`src/rtl/async_fifo_pkg.sv`:
```
// Shared types and helpers for the async FIFO read-side packer.
package async_fifo_pkg;

  // Packer control state: RUN packs normally, FLUSH waits for the FIFO to
  // drain and then emits whatever lanes are held as a partial beat.
  typedef enum logic {
    RUN   = 1'b0,
    FLUSH = 1'b1
  } rd_pack_state_e;

  // Default number of FIFO words packed into one output beat.
  localparam int unsigned RD_PACK_RATIO_DEFAULT = 4;

  // Widest lane mask lane_mask() can produce; RATIO must not exceed this.
  localparam int unsigned RD_PACK_MAX_LANES = 64;

  // Bit i is set for every lane index i < n. Used to zero-fill the lanes of a
  // partial beat that were not written since the last emitted beat.
  function automatic logic [RD_PACK_MAX_LANES-1:0] lane_mask(input int unsigned n);
    logic [RD_PACK_MAX_LANES-1:0] m;
    for (int unsigned i = 0; i < RD_PACK_MAX_LANES; i++) begin
      m[i] = (i < n);
    end
    return m;
  endfunction

endpackage

```
`src/rtl/rd_pack_outreg.sv`:
```
// Output beat register of the read-side packer: a single-entry valid/ready
// stage that loads a new beat, holds it under backpressure and drains it on
// acceptance. A load and a drain in the same cycle keep valid high.
module rd_pack_outreg #(
  parameter int unsigned W  = 32,
  parameter int unsigned CW = 3
) (
  input  logic          clk,
  input  logic          rst,
  input  logic          load,
  input  logic [W-1:0]  load_data,
  input  logic [CW-1:0] load_cnt,
  input  logic          out_ready,
  output logic          out_valid,
  output logic [W-1:0]  out_data,
  output logic [CW-1:0] out_cnt,
  output logic          out_free
);

  logic          valid_q, valid_d;
  logic [W-1:0]  data_q,  data_d;
  logic [CW-1:0] cnt_q,   cnt_d;

  // The register can take a new beat when it is empty or being drained now.
  assign out_free  = !valid_q || out_ready;
  assign out_valid = valid_q;
  assign out_data  = data_q;
  assign out_cnt   = cnt_q;

  // Next-state: load wins over drain; otherwise data/cnt hold unchanged.
  always_comb begin
    valid_d = valid_q;
    data_d  = data_q;
    cnt_d   = cnt_q;
    if (load) begin
      valid_d = 1'b1;
      data_d  = load_data;
      cnt_d   = load_cnt;
    end else if (valid_q && out_ready) begin
      valid_d = 1'b0;
    end
  end

  // Output register with synchronous reset.
  always_ff @(posedge clk) begin
    if (rst) begin
      valid_q <= 1'b0;
      data_q  <= '0;
      cnt_q   <= '0;
    end else begin
      valid_q <= valid_d;
      data_q  <= data_d;
      cnt_q   <= cnt_d;
    end
  end

endmodule

```
`src/rtl/async_fifo_rd_packer.sv`:
```
// Read-side consumer of the async FIFO (rclk domain). Pops show-ahead words
// whenever the FIFO is non-empty and there is room, packs RATIO words LSB-first
// into one output beat, and on a flush request emits the held lanes as a
// zero-filled partial beat once the FIFO has drained.
module async_fifo_rd_packer
  import async_fifo_pkg::*;
#(
  parameter int unsigned DSIZE = 8,
  parameter int unsigned RATIO = RD_PACK_RATIO_DEFAULT,
  parameter int unsigned CW    = $clog2(RATIO + 1)
) (
  input  logic                   rclk,
  input  logic                   rrst,
  input  logic                   rempty,
  input  logic [DSIZE-1:0]       rdata,
  output logic                   rinc,
  input  logic                   flush,
  output logic                   out_valid,
  input  logic                   out_ready,
  output logic [RATIO*DSIZE-1:0] out_data,
  output logic [CW-1:0]          out_cnt,
  output logic                   busy
);

  localparam logic [CW-1:0] CNT_LAST = CW'(RATIO - 1);
  localparam logic [CW-1:0] CNT_FULL = CW'(RATIO);

  rd_pack_state_e                  state_q, state_d;
  logic [CW-1:0]                   cnt_q,   cnt_d;
  logic [RATIO-2:0][DSIZE-1:0]     acc_q,   acc_d;

  logic                            out_free;
  logic                            flush_emit;
  logic                            pop;
  logic                            full_load;
  logic                            load;
  logic [RATIO*DSIZE-1:0]          load_data;
  logic [CW-1:0]                   load_cnt;
  logic [RATIO-2:0]                lane_en;

  // Partial beat goes out only once the FIFO is empty, so any word that
  // arrives during FLUSH is packed first.
  assign flush_emit = (state_q == FLUSH) && rempty && (cnt_q != '0) && out_free;

  // The last lane of a beat can only be popped if the output register can
  // take the completed beat this cycle (combinational out_ready -> rinc).
  assign pop       = !rrst && !rempty && ((cnt_q != CNT_LAST) || out_free) && !flush_emit;
  assign full_load = pop && (cnt_q == CNT_LAST);
  assign load      = full_load || flush_emit;
  assign rinc      = pop;
  assign busy      = (cnt_q != '0) || (state_q == FLUSH);

  // Beat assembly: full beat takes the live word as the top lane; a flush
  // beat keeps only lanes written since the last beat, zero-filling the rest.
  always_comb begin
    lane_en   = (RATIO - 1)'(lane_mask(32'(cnt_q)));
    load_data = '0;
    load_cnt  = cnt_q;
    if (full_load) begin
      load_data = {rdata, acc_q};
      load_cnt  = CNT_FULL;
    end else begin
      for (int unsigned i = 0; i < RATIO - 1; i++) begin
        if (lane_en[i]) begin
          load_data[i*DSIZE +: DSIZE] = acc_q[i];
        end
      end
    end
  end

  // Lane accumulator, lane index and flush FSM next-state.
  always_comb begin
    state_d = state_q;
    cnt_d   = cnt_q;
    acc_d   = acc_q;

    if (pop) begin
      if (cnt_q == CNT_LAST) begin
        cnt_d = '0;
      end else begin
        for (int unsigned i = 0; i < RATIO - 1; i++) begin
          if (cnt_q == CW'(i)) begin
            acc_d[i] = rdata;
          end
        end
        cnt_d = cnt_q + CW'(1);
      end
    end

    if (flush_emit) begin
      cnt_d = '0;
    end

    case (state_q)
      RUN: begin
        if (flush) begin
          state_d = FLUSH;
        end
      end
      FLUSH: begin
        // Leave once drained: either nothing was held or the partial beat
        // is being emitted now. A repeated flush here is simply ignored.
        if (rempty && ((cnt_q == '0) || flush_emit)) begin
          state_d = RUN;
        end
      end
      default: state_d = RUN;
    endcase
  end

  // Packer state registers; reset discards any held lanes.
  always_ff @(posedge rclk) begin
    if (rrst) begin
      state_q <= RUN;
      cnt_q   <= '0;
      acc_q   <= '0;
    end else begin
      state_q <= state_d;
      cnt_q   <= cnt_d;
      acc_q   <= acc_d;
    end
  end

  rd_pack_outreg #(
    .W  (RATIO * DSIZE),
    .CW (CW)
  ) u_outreg (
    .clk       (rclk),
    .rst       (rrst),
    .load      (load),
    .load_data (load_data),
    .load_cnt  (load_cnt),
    .out_ready (out_ready),
    .out_valid (out_valid),
    .out_data  (out_data),
    .out_cnt   (out_cnt),
    .out_free  (out_free)
  );

endmodule
```
`config.mk`:
```
export PLATFORM = ihp-sg13g2
export DESIGN_NAME = async_fifo_rd_packer
export DESIGN_NICKNAME = d
export VERILOG_FILES = /design/src/rtl/async_fifo_pkg.sv /design/src/rtl/rd_pack_outreg.sv /design/src/rtl/async_fifo_rd_packer.sv
export SDC_FILE = /design/constraint.sdc
export NUM_CORES = 1
export LEC_CHECK = 0
export ABC_AREA = 1
export CAP_MARGIN = 40
export CORE_UTILIZATION = 30
export CTS_CLUSTER_SIZE = 8
export DETAILED_ROUTE_END_ITERATION = 16
export DONT_BUFFER_PORTS = 1
export PLACE_DENSITY_LB_ADDON = 0.2
export SLEW_MARGIN = 20
export SYNTH_ARGS = -nofsm -noshare
export SYNTH_HDL_FRONTEND = slang
export SYNTH_SLANG_ARGS = --single-unit
export TNS_END_PERCENT = 10
```
`constraint.sdc`:
```
create_clock -name rclk -period 1.2 [get_ports rclk]
set_clock_uncertainty 0.2 [all_clocks]
set_input_delay 0.24 -clock rclk [delete_from_list [all_inputs] [get_ports rclk]]
set_output_delay 0.24 -clock rclk [all_outputs]
set_load 0.02 [all_outputs]
```
`ihp-sg13g2_excerpts/config.mk`:
```
# Some lines of ihp-sg13g2/config.mk
# A value set with ?= is a default, which the design's own settings replace.
export DONT_USE_CELLS += \
sg13g2_lgcp_1 \
sg13g2_sighold \
sg13g2_slgcp_1 \
sg13g2_dfrbp_2
export IO_PLACER_V ?= Metal2
export IO_PLACER_H ?= Metal3
export CORE_MARGIN ?= 17.5
export PLACE_DENSITY ?= 0.65
export MIN_ROUTING_LAYER    ?= Metal2
export MAX_ROUTING_LAYER    ?= Metal5
```
`ihp-sg13g2_excerpts/tech.lef`:
```
# Some lines of ihp-sg13g2/lef/sg13g2_tech.lef
LAYER Metal1
  TYPE ROUTING ;
  DIRECTION HORIZONTAL ;
  PITCH 0.42 ;
  WIDTH 0.16 ;
END Metal1
LAYER Metal2
  TYPE ROUTING ;
  DIRECTION VERTICAL ;
  PITCH 0.48 ;
  WIDTH 0.20 ;
END Metal2
LAYER Metal3
  TYPE ROUTING ;
  DIRECTION HORIZONTAL ;
  PITCH 0.42 ;
  WIDTH 0.20 ;
END Metal3
LAYER Metal4
  TYPE ROUTING ;
  DIRECTION VERTICAL ;
  PITCH 0.48 ;
  WIDTH 0.20 ;
END Metal4
LAYER Metal5
  TYPE ROUTING ;
  DIRECTION HORIZONTAL ;
  PITCH 0.42 ;
  WIDTH 0.20 ;
END Metal5
# Some lines of ihp-sg13g2/lef/sg13g2_stdcell.lef
SITE CoreSite
  CLASS CORE ;
  SIZE 0.48 BY 3.78 ;
END CoreSite
```
`ihp-sg13g2_excerpts/setRC.tcl`:
```
# Some lines of ihp-sg13g2/setRC.tcl
# Resistance in kohm and capacitance in pF, per um of wire. Final timing uses extracted values instead.
set_layer_rc -layer Metal2 -resistance 2.53519E-03 -capacitance 1.69121E-04
set_layer_rc -layer Metal3 -resistance 1.54329E-03 -capacitance 1.82832E-04
set_layer_rc -layer Metal4 -resistance 6.31424E-04 -capacitance 1.66454E-04
set_layer_rc -layer Metal5 -resistance 6.84051E-04 -capacitance 8.57431E-05
set_wire_rc -signal -resistance 2.07259E-03 -capacitance 1.73072E-04
set_wire_rc -clock -resistance 2.48603E-03 -capacitance 1.44812E-04
```
`ihp-sg13g2_excerpts/cells.lib`:
```
/* Parts of the Liberty data used for synthesis and timing (excerpt, values as in the source). It
   holds, for a selection of cell families, the type with the most total area after synthesis (run
   1). It also covers part of the worst setup path after layout (run 1). Delay tables are given for
   some arcs of that path. Further tables are examples, with their first few index points only.
   Other cells, attributes and tables are omitted. */
/* ihp-sg13g2/lib/sg13g2_stdcell_typ_1p20V_25C.lib */
library (sg13g2_stdcell_typ_1p20V_25C) {
  delay_model : table_lookup;
  capacitive_load_unit (1,pf);
  leakage_power_unit : "1pW";
  time_unit : "1ns";
  voltage_unit : "1V";
  nom_temperature : 25;
  nom_voltage : 1.2;
  operating_conditions (sg13g2_stdcell_typ_1p20V_25C) {
    process : 1;
    temperature : 25;
    voltage : 1.2;
  }
  power_lut_template (POWER_7x7ds1) {
    variable_1 : input_transition_time;
    variable_2 : total_output_net_capacitance;
  }
  lu_table_template (TIMING_DELAY_7x7ds1) {
    variable_1 : input_net_transition;
    variable_2 : total_output_net_capacitance;
  }
  power_lut_template (passive_POWER_7x1ds1) {
    variable_1 : input_transition_time;
  }
  cell (sg13g2_a21oi_1) {
    area : 9.072;
    cell_leakage_power : 114.477;
    pin (Y) {
      direction : "output";
      function : "!((A1*A2)+B1)";
    }
    pin (A1) {
      direction : "input";
      capacitance : 0.00301392;
    }
    pin (A2) {
      direction : "input";
      capacitance : 0.00304949;
    }
    pin (B1) {
      direction : "input";
      capacitance : 0.00287829;
    }
  }
  cell (sg13g2_buf_2) {
    area : 9.072;
    pin (X) {
      direction : "output";
      function : "A";
      timing () {
        related_pin : "A";
        timing_sense : positive_unate;
        timing_type : combinational;
        cell_fall (TIMING_DELAY_7x7ds1) {
          index_1 ("0.0186, 0.0966, 0.174, 0.3294, 0.6408, 1.263, 2.5074");
          index_2 ("0.001, 0.0468, 0.078, 0.1296, 0.216, 0.36, 0.6");
          values ( \
            "0.0610477, 0.122568, 0.157706, 0.215185, 0.311077, 0.470558, 0.736255", \
            "0.0973287, 0.160149, 0.195372, 0.252816, 0.348678, 0.508213, 0.773823", \
            "0.121182, 0.185907, 0.221283, 0.278717, 0.374545, 0.533945, 0.799671", \
            "0.154834, 0.224317, 0.259635, 0.317004, 0.4127, 0.572011, 0.837483", \
            "0.200369, 0.278554, 0.314848, 0.371552, 0.466412, 0.625818, 0.890958", \
            "0.25536, 0.348347, 0.386094, 0.442896, 0.537948, 0.696205, 0.961124", \
            "0.323575, 0.436744, 0.478766, 0.539276, 0.635419, 0.794093, 1.05872" \
          );
        }
      }
    }
    pin (A) {
      direction : "input";
      capacitance : 0.00261926;
    }
  }
  cell (sg13g2_dfrbpq_1) {
    area : 48.9888;
    cell_leakage_power : 510.516;
    pin (Q) {
      direction : "output";
      function : "IQ";
    }
    pin (CLK) {
      direction : "input";
      capacitance : 0.00276968;
      internal_power () {
        rise_power (passive_POWER_7x1ds1) {
          index_1 ("0.0186, 0.0966");
          values ( \
            "0.0110468, 0.0106605" \
          );
        }
      }
    }
    pin (D) {
      direction : "input";
      capacitance : 0.00141962;
    }
    pin (RESET_B) {
      direction : "input";
      capacitance : 0.00508666;
    }
    ff (IQ,IQN) {
      clear : "RESET_B'";
      clocked_on : "CLK";
      next_state : "D";
    }
  }
  cell (sg13g2_inv_1) {
    area : 5.4432;
    cell_leakage_power : 63.0032;
    pin (Y) {
      direction : "output";
      function : "!(A)";
    }
    pin (A) {
      direction : "input";
      capacitance : 0.00286745;
    }
  }
  cell (sg13g2_nand2_1) {
    area : 7.2576;
    cell_leakage_power : 81.2456;
    pin (Y) {
      direction : "output";
      function : "!(A*B)";
      internal_power () {
        related_pin : "B";
        rise_power (POWER_7x7ds1) {
          index_1 ("0.0186, 0.0966");
          index_2 ("0.001, 0.0234");
          values ( \
            "0.00191815, 0.00206323", \
            "0.00176814, 0.00192937" \
          );
        }
      }
    }
    pin (A) {
      direction : "input";
      capacitance : 0.00288593;
    }
    pin (B) {
      direction : "input";
      capacitance : 0.00297812;
    }
  }
  cell (sg13g2_nand3_1) {
    area : 9.072;
    pin (Y) {
      direction : "output";
      function : "!(A*B*C)";
      timing () {
        related_pin : "C";
        timing_sense : negative_unate;
        timing_type : combinational;
        cell_fall (TIMING_DELAY_7x7ds1) {
          index_1 ("0.0186, 0.0966, 0.174, 0.3294, 0.6408, 1.263, 2.5074");
          index_2 ("0.001, 0.0234, 0.039, 0.0648, 0.108, 0.18, 0.3");
          values ( \
            "0.0571511, 0.192513, 0.285443, 0.439264, 0.696317, 1.12471, 1.839", \
            "0.0828929, 0.223763, 0.317191, 0.471129, 0.728545, 1.15743, 1.87152", \
            "0.099889, 0.250183, 0.344842, 0.499122, 0.756678, 1.18554, 1.8998", \
            "0.123249, 0.295429, 0.395541, 0.55316, 0.811579, 1.24064, 1.95658", \
            "0.153729, 0.37037, 0.482429, 0.65214, 0.919915, 1.35218, 2.06685", \
            "0.191117, 0.4857, 0.621321, 0.817591, 1.11162, 1.56554, 2.29138", \
            "0.248953, 0.650458, 0.832689, 1.07665, 1.42319, 1.93123, 2.70611" \
          );
        }
      }
    }
    pin (A) {
      direction : "input";
      capacitance : 0.00287977;
    }
    pin (B) {
      direction : "input";
      capacitance : 0.00300949;
    }
    pin (C) {
      direction : "input";
      capacitance : 0.00297917;
    }
  }
  cell (sg13g2_o21ai_1) {
    area : 9.072;
    cell_leakage_power : 126.64;
    pin (Y) {
      direction : "output";
      function : "!((A1+A2)*B1)";
    }
    pin (A1) {
      direction : "input";
      capacitance : 0.00337155;
    }
    pin (A2) {
      direction : "input";
      capacitance : 0.0033406;
    }
    pin (B1) {
      direction : "input";
      capacitance : 0.00320963;
    }
  }
  cell (sg13g2_or2_2) {
    area : 10.8864;
    pin (X) {
      direction : "output";
      function : "(A+B)";
      timing () {
        related_pin : "B";
        timing_sense : positive_unate;
        timing_type : combinational;
        cell_fall (TIMING_DELAY_7x7ds1) {
          index_1 ("0.0186, 0.0966, 0.174, 0.3294, 0.6408, 1.263, 2.5074");
          index_2 ("0.001, 0.0468, 0.078, 0.1296, 0.216, 0.36, 0.6");
          values ( \
            "0.114227, 0.192783, 0.230313, 0.28951, 0.386192, 0.54599, 0.811806", \
            "0.148559, 0.22736, 0.2652, 0.324328, 0.421035, 0.580968, 0.846809", \
            "0.176515, 0.256731, 0.294816, 0.354135, 0.450781, 0.610824, 0.877017", \
            "0.219867, 0.303475, 0.341551, 0.401037, 0.49833, 0.658425, 0.924494", \
            "0.281916, 0.373075, 0.412187, 0.471538, 0.568074, 0.727133, 0.992667", \
            "0.362226, 0.467193, 0.507956, 0.569765, 0.664745, 0.82299, 1.08894", \
            "0.469712, 0.595083, 0.641605, 0.70499, 0.803048, 0.961606, 1.22599" \
          );
        }
      }
    }
    pin (A) {
      direction : "input";
      capacitance : 0.00245609;
    }
    pin (B) {
      direction : "input";
      capacitance : 0.00228363;
    }
  }
}
```
== Word-level counts from Yosys, hierarchy flattened ==
Index checks and enable logic that the tools add are counted.
Storage, ports and cells
  output and inout bits: 38
  flip-flop bits (word level): 64
Cells by class
  multiplexer cells: 12
  equality and inequality tests: 4
  bitwise operators: 2
  reduce and logical (&&, ||, !) cells: 25
  add/sub/neg operators: 1
  order comparisons: 3
Operator list (count)
  8-bit 2-to-1 mux: 4
  24-bit 2-to-1 mux: 1
  1-bit logical AND: 9
  3-bit AND reduction: 3
  3-bit by 2-bit equality test with 1-bit output (second input constant): 2
  1-bit by 3-bit less-than comparator with 1-bit output (first input constant): 2
  3-bit 2-to-1 mux: 2
  1-bit logical OR: 5
  1-bit logical NOT: 4
  1-bit 2-to-1 mux: 4
  3-bit by 1-bit adder with 3-bit output (second input constant): 1
  3-bit by 1-bit equality test with 1-bit output (second input constant): 1
  3-bit logical NOT: 1
  2-bit by 3-bit less-than comparator with 1-bit output (first input constant): 1
  3-bit by 2-bit != test with 1-bit output (second input constant): 1
  3-bit nonzero test: 1
  1-bit inverter: 2
  1-bit case mux with 2 select lines: 1
  2-bit nonzero test: 1
  2-bit OR reduction: 1

== Logic depth before layout (Yosys ltp) ==
Gate-level depths: netlist (run 1).
  depth in word-level cells: 8
  depth in mapped cells: 8

== Modules after synthesis ==
A second synthesis (run 1) with hierarchy kept.
Second synthesis, totals
  cells, all modules: 400
  area total of the unflattened synthesis: 6742.3 um2
By module, submodules not included
  async_fifo_rd_packer: cells each 243, area each 3378.4 um2, times used 1
  rd_pack_outreg: cells each 157, area each 3363.9 um2, times used 1

== Worst setup path after synthesis (run 1) ==
No wires, ideal clock.
  kind: reg2reg
  start point: register u_outreg.valid_q, in the netlist u_outreg.out_valid
  end point: register u_outreg.data_q[2], in the netlist u_outreg.out_data[2]
  cell stages (with the launch flop): 9
  period minus slack after synthesis: 1.218 ns
  arrival: 0.897 ns
  path buffers: 2
  path slack: -0.018 ns
  data required time: 0.879 ns
  cells stage by stage: dfrbpq_1 -> nor2b_2 -> nor2_2 -> nand2_1 -> buf_8 -> nand2_2 -> buf_8 -> nand2_1 -> nor2b_1
On the way
  cells in the longest elaborated chain, start to end: 7
  elaborated cells on any way between the ends: 10
Ends and longest elaborated chain
  start: declaration: line rd_pack_outreg.sv:20  | logic valid_q, valid_d;
  start signal: assignment: line rd_pack_outreg.sv:51  | valid_q <= valid_d;
  1-bit logical NOT *: line rd_pack_outreg.sv:25  | assign out_free = !valid_q || out_ready;
  1-bit logical OR *: line rd_pack_outreg.sv:25
  1-bit logical OR or 1-bit logical AND (tied branches): line async_fifo_rd_packer.sv:47, async_fifo_rd_packer.sv:43
  1-bit logical AND or 1-bit logical NOT (tied branches): line async_fifo_rd_packer.sv:47  | assign pop = !rrst && !rempty && ((cnt_q != CNT_LAST) || out_free) && !flush_emit;
  1-bit logical AND: line async_fifo_rd_packer.sv:47
  1-bit logical AND: line async_fifo_rd_packer.sv:48  | assign full_load = pop && (cnt_q == CNT_LAST);
  24-bit 2-to-1 mux or 1-bit logical OR (tied branches): line async_fifo_rd_packer.sv:59, async_fifo_rd_packer.sv:49
  end signal: assignment: line rd_pack_outreg.sv:52  | data_q <= data_d;
  end: declaration: line rd_pack_outreg.sv:21  | logic [W-1:0] data_q, data_d;
Mark *: on every way between the ends. The rest lies on a longest branch, timed or not.
A chain may end at the register's enable or synchronous reset.

== Worst setup path after layout (run 1) ==
  start point: register cnt_q[0]
  end point: output port busy
On the way
  cells in the longest elaborated chain, start to end: 2
Ends and longest elaborated chain
  start: declaration: line async_fifo_rd_packer.sv:29  | logic [CW-1:0] cnt_q, cnt_d;
  start signal: assignment: line async_fifo_rd_packer.sv:119  | cnt_q <= cnt_d;
  3-bit nonzero test: line async_fifo_rd_packer.sv:51  | assign busy = (cnt_q != '0) || (state_q == FLUSH);
  1-bit logical OR: line async_fifo_rd_packer.sv:51
  end: declaration: line async_fifo_rd_packer.sv:22  | output logic busy
No other way between the ends.

== Cells and area after synthesis (run 1), for the excerpt's cell types ==
Instances and area
  dfrbpq_1: count 64, area 3135.3 um2
  nand2_1: count 85, area 616.9 um2
  a21oi_1: count 37, area 335.7 um2
  nand3_1: count 32, area 290.3 um2
  inv_1: count 48, area 261.3 um2
  o21ai_1: count 26, area 235.9 um2
  buf_2: count 10, area 90.7 um2
  other types (17): count 73, area 707.6 um2
  total: count 375, area 5673.6 um2

== Worst setup path after layout (run 1), arc by arc ==
Loads are pin plus wire capacitance. Wire resistance can move a delay away from a plain table lookup.
Start of the path
  kind: reg2out
  launch clock arrival: 0.3299 ns
Arc by arc
  dfrbpq_2: arc CLK to Q, transitions rise to fall, wire delay to the input 0.0000 ns, input transition 0.0343 ns, output load 0.0194 pF, cell delay 0.1994 ns
  inv_2: arc A to Y, transitions fall to rise, wire delay to the input 0.0002 ns, input transition 0.0424 ns, output load 0.0075 pF, cell delay 0.0332 ns
  nand3_1: arc C to Y, transitions rise to fall, wire delay to the input 0.0000 ns, input transition 0.0262 ns, output load 0.0077 pF, cell delay 0.1004 ns
  buf_2: arc A to X, transitions fall to fall, wire delay to the input 0.0001 ns, input transition 0.0847 ns, output load 0.0088 pF, cell delay 0.1024 ns
  or2_2: arc B to X, transitions fall to fall, wire delay to the input 0.0001 ns, input transition 0.0283 ns, output load 0.0237 pF, cell delay 0.1572 ns
At the end point
  arrival: 0.9234 ns
  data required time: 0.7600 ns
  path slack: -0.1634 ns

==> flow_summary.ini, run 1 <==
[cells_and_area]
drive_gt1_share_pct = 17.9
finalNonFillerCells = 530
nets = 530
area_delta_synth_final_pct = 33.0
antenna_cells = 0

[floorplan]
coreArea_mm2 = 0.0186
rows = 36
die_area_mm2 = 0.0298
taps = 0
die_h_um = 173
start_util_pct = 30.5
die_w_um = 173
boundaryPins = 51

[sta]
setup_viol = 34
layout_setup_ws_ns = -0.163
worst_pin_slew_ns = 0.187
fmax_ghz = 0.733
setup_tns_ns = -1.52
relSlewSlack_pct = 92.5
rsz0062_at_grt = true
maxSlewViolCount = 0
period_needed_ns = 1.36
fin_crit_sh_pct = 114
drv_fanout = 1
hold_viol = 0

[clocking]
cts.path.max_buffers = 2
clock_sinks = 64
cts-root-buf = buf_4
cts_max_level = 4
cts.clk_slew.worst_paths_ns = 0.03
cts_tree = built
clock_latency_ns = 0.33
numCtsBuffers = 17

[global_route]
grt_max_degree = 17
overflow = 0
grt_pass1_wl_mm = 17.5
grt_pass1_vias = 2739
antenna_found_initial = 0
globalRouteTotalUtil_pct = 5.33

[critical_path]
crit_path_start_kind = register
worstPathCellList = inv_2, nand3_1, buf_2, or2_2
crit_type = register to primary output
worst_ep_arrival_time_ns = 0.92
crit_required_ns = 0.76
path_delay_family = simple AND/OR/NAND/NOR gates
critPathSlowestCell = dfrbpq_2
critPathMaxFanout = 4
slowest_delay_ns = 0.20
end_kind = primary output
path_buf_inv = 2

[logic_synthesis]
yosysUniqueCellTypes = 24
ys_seq_area_share_pct = 55.3
yosys_warnings = 1
avgSynthCellArea_um2 = 15.1
ys_ff_latch = 64
netlist_area_mm2 = 0.00567
synth_cells = 375

[drt]
viasPerCell = 4.90
dr_wl_metal4_um = 172
drtPass1Iterations = 4
drc_errors = 0
dr.first_iter.drc_count = 98
highest_layer = Metal4
ant_nets = 0
routed_wl_mm = 11.3
wl_metal2_mm = 6.00
routed-wl-metal3_mm = 5.10
wl_per_cell_um = 21.3
via_count = 2599

[pwr]
seqPwrFrac_pct = 59.1
leakagePower_nw = 727
total_power_mw = 5.10
p_clk_share_pct = 34.9
ir_drop_mv = 32.2
p_int_mw = 4.26
p_per_area_mw_per_mm2 = 676
combPwrFrac_pct = 6.0
p_sw_share_pct = 16.5
p_switching_mw = 0.843

[flow_run]
cap_violations = 0

[placed_design]
dp_cells = 476
place_ws_ns = -0.0417
gp_congestion = 0.495
port-buffer-count = 0
hpwl_mm = 8.36

[hold_path]
hp-class = primary input to register

[run_status]
violations = fanout limit, setup timing
status = complete, but fails checks
## area by class of cell
cell class / count / area, µm²
Clock buffer: 32 / 501
Timing Repair Buffer: 84 / 1060
Multi-Input combinational cell: 235 / 2090
Fill cell: 1207 / 11100
Sequential cell: 64 / 3140
Inverter: 51 / 288
Tie cell: 64 / 464
## placed cells by master (no fill, tap or decap), drive strengths merged
| cell type | count |
|---|---|
| inv | 51 |
| xnor2 | 1 |
| dlygate4sd2 | 1 |
| nor2b | 26 |
| or2 | 1 |
| nand4 | 3 |
| nand2 | 87 |
| nand3 | 32 |
| nand2b | 10 |
| dfrbpq | 64 |
| a21oi | 37 |
| dlygate4sd3 | 10 |
| nor2 | 7 |
| nand3b | 3 |
| xor2 | 1 |
| o21ai | 26 |
| tiehi | 64 |
| nor3 | 1 |
| buf | 105 |
## synth_stat cells (all sizes together)
library cell   n  area [µm²]
nor2           7        54.4
nand2b        10        90.7
xnor2          1        14.5
nand3         32         290
xor2           1        14.5
nand2         87         639
nand4          3        32.7
nor3           1        9.07
tiehi          1        7.26
nor2b         26         240
dfrbpq        64        3140
buf           24         241
inv           51         287
or2            1        9.07
a21oi         37         336
o21ai         26         236
nand3b         3        38.1
## timing repair
| action | CTS | global route |
|---|---|---|
| pin swaps | 6 | 10 |
| hold buffers | 11 | 0 |
| endpoints found under the setup margin | 37 | 67 |
| setup buffers | 8 | 2 |
| gates resized for setup | 23 | 29 |
| endpoints found under the hold margin | 38 | 0 |
## per-stage QoR
stage                     hold slack [ns]  instance area, µm²  util, %
after global placement             0.0743                6560     35.2
final                             0.00559                7540     40.5
after CTS                        -0.00471                7410     39.8
after detailed placement           0.0772                6560     35.2
after floorplan                    0.0660                6130        -
after global routing             0.000345                7540     40.5
## cells by family after synthesis
kind of cell	Yosys count	share of synthesized area, %
buf+inv	75	9.31
simple gates	170	24.7
xor+xnor	2	0.512
other cells	1	0.128
compound gates	63	10.1
flops	64	55.3
## worst min-delay path: cells and delay by family
kind                   cells  cell delay [ns]
buffers and inverters      2             0.14
and+or+nand+nor            3             0.12
## sequential cells by signal (all words and copies together) (netlist names)
| register | flops |
|---|---|
| cnt_q | 3 |
| acc_q | 24 |
| u_outreg.out_cnt | 3 |
| u_outreg.out_valid | 1 |
| u_outreg.out_data | 32 |
| state_q | 1 |
## path summary, 6_finish.rpt
path | from | endpoint | slack, ns | depth (start not counted)
setup / recovery | cnt_q[0]$_SDFFE_PP0P_ | busy | -0.16 | 4
hold / removal | out_ready | u_outreg.out_valid$_SDFFE_PP0P_ | 0.006 | 5
setup reg to reg | cnt_q[1]$_SDFFE_PP0P_ | u_outreg.out_data[3]$_SDFFE_PP0P_ | -0.06 | 10
hold reg to reg | acc_q[9]$_SDFFE_PP0P_ | acc_q[9]$_SDFFE_PP0P_ | 0.08 | 2
## power groups by stage
stage	logic (mW)	registers [mW]	clock network, mW
final	0.306	3.02	1.78
after CTS	0.288	3.02	1.82
after floorplan	0.161	3.04	0
after global placement	0.226	3.05	0
after detailed placement	0.227	3.05	0
after global routing	0.344	3.02	1.93
## routing by layer
layer,vias up,GRT usage [%]
Metal1,1467,-
Metal2,1107,12.6
Metal3,25,9.06
Metal4,0,0
Metal5,-,0
No activity file was read; power rests on OpenSTA's default activity.
==> inputs of run 2 (changes only) <==
--- a/config.mk
+++ b/config.mk
@@ -15,5 +15,6 @@
 export SLEW_MARGIN = 20
 export SYNTH_ARGS = -nofsm -noshare
 export SYNTH_HDL_FRONTEND = slang
+export SYNTH_HIERARCHICAL = 1
 export SYNTH_SLANG_ARGS = --single-unit
 export TNS_END_PERCENT = 10
==> run 2 against run 1 <==
- the flow finishes with violations (hold timing, fanout limit, setup timing)
- critical path depth rose by 1
- first-iteration DRC count shrank 15%
- largest cell class unchanged
- flip-flop and latch count unchanged
- synthesized cell count increased by 6.7%
- combinational power rose by 26%
- via count increased by 3.5%
- clock power rose by 67%
- setup slack worse by 0.025 ns
- core utilization is 0.10 points lower
- critical path type unchanged
- global-route usage increased by 0.070 points
- final cell count grew 3.6%
- hold slack got worse by 0.20 ns
==> flow_summary.ini, run 2 <==
[run_status]
status = complete, but fails checks
violations = hold timing, fanout limit, setup timing

[drt]
ant_nets = 0
dr_wl_metal4_um = 112
routed_wl_mm = 13.0
viasPerCell = 4.90
dr.first_iter.drc_count = 83
routed-wl-metal3_mm = 5.55
wl_metal2_mm = 7.34
drc_errors = 0
wl_per_cell_um = 23.7
via_count = 2690
drtPass1Iterations = 4

[pwr]
p_int_mw = 5.29
p_sw_share_pct = 17.2
p_per_area_mw_per_mm2 = 718
p_switching_mw = 1.10
leakagePower_nw = 884
combPwrFrac_pct = 6.0
total_power_mw = 6.39
ir_drop_mv = 11.1
p_clk_share_pct = 46.5
seqPwrFrac_pct = 47.5

[sta]
fin_crit_sh_pct = 116
fin_hold_ws_ns = -0.198
fmax_ghz = 0.720
setup_viol = 62
hold_viol = 37
setup_tns_ns = -6.04
period_needed_ns = 1.39
drv_fanout = 1
maxSlewViolCount = 0
rsz0062_at_grt = true
relSlewSlack_pct = 92.2
layout_setup_ws_ns = -0.189
worst_pin_slew_ns = 0.196

[cells_and_area]
largest_reg_flops = 32
fillers = 1377
final_cell_mix = nor2_2, tiehi, nand2_2
finalNonFillerCells = 549
drive_gt1_share_pct = 47.2
multiInputGateArea_mm2 = 0.00300
antenna_cells = 0
final_common_cell = nor2_2
fin_util_pct = 40.4
area_delta_synth_final_pct = 31.9
register_area_mm2 = 0.00314
nets = 549

[floorplan]
rows = 39
die_h_um = 185
coreArea_mm2 = 0.0220
start_util_pct = 30.6
die_area_mm2 = 0.0342
taps = 0
boundaryPins = 51
die_w_um = 185

[logic_synthesis]
netlist_area_mm2 = 0.00674
netlist.area_leader.share_pct = 46.5
ys.flop_type = dfrbpq_1
synthTopCellsByArea = dfrbpq_1, nor2_1, nor3_2
avgSynthCellArea_um2 = 16.9
synth_area_leader_cell = dfrbpq_1
synth_common_cells = nor2_1, dfrbpq_1, nand2_2, inv_1, nor2_2
yosysUniqueCellTypes = 22
ys_seq_area_share_pct = 46.5
synth_cells = 400
yosys_warnings = 4
yosysMostFrequentCell = nor2_1
ys_ff_latch = 64

[critical_path]
reg2reg_slack_ns = -0.16
crit_required_ns = 0.76
worst_ep_arrival_time_ns = 0.95
crit_top_cell = buf_8
worstPathCellList = buf_8, buf_8, nor3_2, buf_2, nand2b_2
critPathSlowestCell = dfrbpq_2
timing.rr.end = u_outreg/out_data[7]$_SDFFE_PP0P_
rr_worst_depth = 11
crit_type = register to primary output
critPathMaxFanout = 3
r2r-start = cnt_q[1]$_SDFFE_PP0P_
end_kind = primary output
slowest_delay_ns = 0.20
crit_path_start_kind = register

[clocking]
cts.clk_slew.worst_paths_ns = 0.03
numCtsBuffers = 17
cts.path.max_buffers = 2
clock_latency_ns = 0.29
cts_tree = built
cts_max_level = 4
cts-root-buf = buf_8
clock_sinks = 64

[hold_path]
hp-start = rrst
hold_end = u_outreg/out_data[5]$_SDFFE_PP0P_
holdPathStages = 1
hp-class = primary input to register

[placed_design]
port-buffer-count = 0
hpwl_mm = 9.20
gp_congestion = 0.479
dp_cells = 499

[global_route]
globalRouteTotalUtil_pct = 5.40
overflow = 0
grt_pass1_wl_mm = 20.2
antenna_found_initial = 0
grt_pass1_vias = 2937
grt_max_degree = 40

[flow_run]
cap_violations = 0
-- run 2: cell count changes in the layout (fill, tap and decap cells not counted), moves of 12 or more --
cell / before / now
a21oi_1: 32 / 1
buf_16: 0 / 21
inv_1: 47 / 35
nand2_1: 71 / 4
nand2_2: 16 / 62
nand3_1: 32 / 4
nand4_1: 3 / 16
nor2_1: 6 / 47
nor2_2: 1 / 68
nor2b_1: 24 / 1
nor2b_2: 2 / 24
nor3_2: 0 / 37
o21ai_1: 26 / 0
-- run 2: cell type report --
cell class | count | area share [%]
Tie cell | 64 | 5.22
Inverter | 42 | 3.30
Clock buffer | 32 | 9.65
Multi-Input combinational cell | 271 | 33.7
Timing Repair Buffer | 76 | 12.8
Sequential cell | 64 | 35.3
-- run 2: cells by family (layout without fill, tap and decap cells) --
| logic type | Yosys count | after routing | share of synthesized area [%] |
|---|---|---|---|
| buffers and inverters | 63 | 150 | 11.9 |
| other | 2 | 64 | 0.215 |
| flip-flops | 64 | 64 | 46.5 |
| AND/OR/NAND/NOR | 269 | 269 | 41.1 |
| AO/OA/AOI/OAI | 2 | 2 | 0.269 |
-- run 2: critical path, delay by kind of cell (launching register included) --
kind / cells / cell delay, ns
buffers and inverters: 3 / 0.27
and+or+nand+nor: 2 / 0.20
DFF: 1 / 0.20
-- run 2: per-stage QoR --
step | hold WS (ns) | cell area (µm²) | worst slack, ns
after floorplan | 0.0952 | 7340 | -0.171
after global placement | 0.122 | 7450 | -0.149
after detailed placement | 0.116 | 7450 | -0.205
after CTS | -0.196 | 8630 | -0.269
after global routing | -0.210 | 8900 | -0.256
final | -0.198 | 8900 | -0.189
-- run 2: worst max path at each step --
stage	to	cells past startpoint	start	slack [ns]
after detailed placement	u_outreg/out_data[0]$_SDFFE_PP0P_	10	rrst	-0.20
after global routing	busy	5	cnt_q[1]$_SDFFE_PP0P_	-0.26
after global placement	u_outreg/out_data[0]$_SDFFE_PP0P_	10	rrst	-0.15
final	busy	5	cnt_q[1]$_SDFFE_PP0P_	-0.19
after floorplan	u_outreg/out_data[19]$_SDFFE_PP0P_	14	out_ready	-0.17
after CTS	busy	5	cnt_q[1]$_SDFFE_PP0P_	-0.27
-- run 2: metal layers --
layer   global-route usage, %  part of all wire (%)
Metal3                   8.44                    43
Metal4                      0                  0.86
Metal2                   13.7                    56
Metal5                      0                     0
-- run 2: what timing repair did --
item                                    CTS  global route
setup buffers                            12             4
hold endpoints to repair                 40            38
endpoints found under the setup margin   64            65
pin swaps                                 6             9
resized for setup                        34            26
hold buffers                              1             1
-- run 2: power by group through the flow --
stage               logic [mW]  clock network [mW]  registers [mW]
floorplan                0.275                   0            3.05
global placement         0.331                   0            3.06
global route             0.427                3.12            3.04
CTS                      0.366                3.03            3.04
detailed placement       0.333                   0            3.06
finish                   0.386                2.97            3.03
==> inputs of run 3 (changes only) <==
--- a/config.mk
+++ b/config.mk
@@ -6,8 +6,9 @@
 export NUM_CORES = 1
 export LEC_CHECK = 0
 export ABC_AREA = 1
-export CAP_MARGIN = 40
-export CORE_UTILIZATION = 30
+export CAP_MARGIN = 5
+export CORE_UTILIZATION = 57
+export CTS_BUF_LIST = sg13g2_buf_4 sg13g2_buf_8 sg13g2_buf_16
 export CTS_CLUSTER_SIZE = 8
 export DETAILED_ROUTE_END_ITERATION = 16
 export DONT_BUFFER_PORTS = 1
==> run 3 against run 2 <==
- the run still ends with hold timing, fanout limit, setup timing unresolved
- setup slack worse by 0.21 ns
- combinational power grew 14%
- core utilization increased by 37 points
- flip-flop and latch count did not move
- register-to-register slack got worse by 0.08 ns
- clock power down 2%
- wire length up 2.0%
- via count is 7.7% higher
- die area is 40% lower
- total power about the same
- largest power group unchanged
==> flow_summary.ini, run 3 (synthesis gave the netlist of run 2 again) <==
[global_route]
antenna_found_initial = 0
globalRouteTotalUtil_pct = 8.62
grt_max_degree = 40
overflow = 0
grt_pass1_vias = 2963
grt_pass1_wl_mm = 19.4

[critical_path]
critPathMaxFanout = 3
crit_path_start_kind = register
worst_ep_arrival_time_ns = 1.16
crit_required_ns = 0.76
worstPathCellList = buf_2, nand2_2, inv_2, nand2_2, buf_8, nand2_2, buf_8, inv_8
slowest_delay_ns = 0.20
end_kind = primary output
path_buf_inv = 5
r2r-start = cnt_q[0]$_SDFFE_PP0P_
path_delay_family = buffers and inverters
critPathLaunch = cnt_q[0]$_SDFFE_PP0P_
crit_top_cell = nand2_2
crit_type = register to primary output
critPathSlowestCell = dfrbpq_2

[floorplan]
rows = 28
die_area_mm2 = 0.0207
die_h_um = 144
die_w_um = 144
boundaryPins = 51
taps = 0
coreArea_mm2 = 0.0115
start_util_pct = 58.7

[drt]
wl_per_cell_um = 24.1
routed_wl_mm = 13.3
drtPass1Iterations = 4
ant_nets = 0
drc_errors = 0
viasPerCell = 5.26
dr.first_iter.drc_count = 164
via_count = 2898

[sta]
setup_viol = 63
fin_crit_sh_pct = 133
hold_viol = 39
period_needed_ns = 1.60
rsz0062_at_grt = true
maxSlewViolCount = 0
drv_fanout = 2
relSlewSlack_pct = 86.6
worst_pin_slew_ns = 0.337
layout_setup_ws_ns = -0.398
fmax_ghz = 0.626
fin_hold_ws_ns = -0.177

[cells_and_area]
final_common_cell = nor2_2
antenna_cells = 0
nets = 552
drive_gt1_share_pct = 49.2
final_cell_mix = nor2_2, tiehi, nand2_2
largest_reg_flops = 32
fin_util_pct = 77.8
area_delta_synth_final_pct = 32.5

[run_status]
status = complete, but fails checks
violations = hold timing, fanout limit, setup timing

[pwr]
total_power_mw = 6.38
ir_drop_mv = 10.6
p_per_area_mw_per_mm2 = 714
leakagePower_nw = 247

[placed_design]
port-buffer-count = 0
gp_congestion = 0.486
hpwl_mm = 8.48

[clocking]
numCtsBuffers = 17
clock_sinks = 64
cts.clk_slew.worst_paths_ns = 0.04
cts_max_level = 4
cts-root-buf = buf_4
clock_latency_ns = 0.46
cts.path.max_buffers = 2
cts_tree = built

[hold_path]
hp-class = primary input to register
hp-start = rrst

[flow_run]
cap_violations = 0
## run 3: cell types whose count changed in the layout (fill, tap and decap cells not counted), moves of 4 or more
cell,before,now
buf_2,11,16
dfrbpq_1,61,53
nor2_2,68,74
buf_8,22,17
dfrbpq_2,3,11
nand2_1,4,8
dlygate4sd3_1,2,12
inv_1,35,49
nor2_1,47,41
buf_1,50,27
nand2_2,62,58
## run 3: through the flow
stage          cell area [µm²]  hold slack [ns]  setup slack [ns]  setup TNS (ns)  std cells
5_1_grt                   8940           -0.195            -0.462          -15.20        551
6_report                  8940           -0.177            -0.398          -10.59        551
3_3_place_gp              7360            0.119            -0.170           -8.21        493
3_5_place_dp              7360            0.121            -0.224          -10.67        493
4_1_cts                   8540           -0.359            -0.381           -7.60        546
2_1_floorplan             7340           0.0952            -0.171           -5.17        462
## run 3: timing repair
action                                 CTS  global route
hold buffers                            10             4
setup buffers                           12             9
endpoints found under the hold margin   64            39
pin swaps                                4            12
setup endpoints to repair               65            73
gates resized for setup                 24            48
## run 3: power by group
| group | switching (mW) | internal (mW) |
|---|---|---|
| sequential | 0.0469 | 2.98 |
| clock | 0.840 | 2.07 |
| combinational | 0.244 | 0.195 |
## run 3: final cells by class
type | instances | area, µm²
multi-input cells | 271 | 3010
clock buffers | 17 | 740
inverters | 42 | 294
tie cells | 64 | 464
fillers | 456 | 2550
repair buffers | 79 | 1190
flip-flops and latches | 64 | 3160
clock inverters | 14 | 76.2
## run 3: worst reg2reg max path: cells and delay by family (launching register included)
kind,cells,stage delay (ns)
AND/OR/NAND/NOR,7,0.47
buffers and inverters,5,0.43
flip-flops,1,0.20
## run 3: worst paths after layout
| check | end | slack (ns) | cells after the start |
|---|---|---|---|
| min | u_outreg/out_valid$_SDFFE_PP0P_ | -0.18 | 3 |
| max reg2reg | u_outreg/out_data[21]$_SDFFE_PP0P_ | -0.24 | 12 |
| min reg2reg | u_outreg/out_data[16]$_SDFFE_PP0P_ | 0.14 | 2 |
| max | rinc | -0.40 | 8 |
## run 3: metal layers
metal	vias up	track usage, %	routed length, µm
Metal1	1515	-	-
Metal2	1304	22.3	7300
Metal3	75	12.5	5210
Metal4	4	0.973	730
Metal5	-	0	10
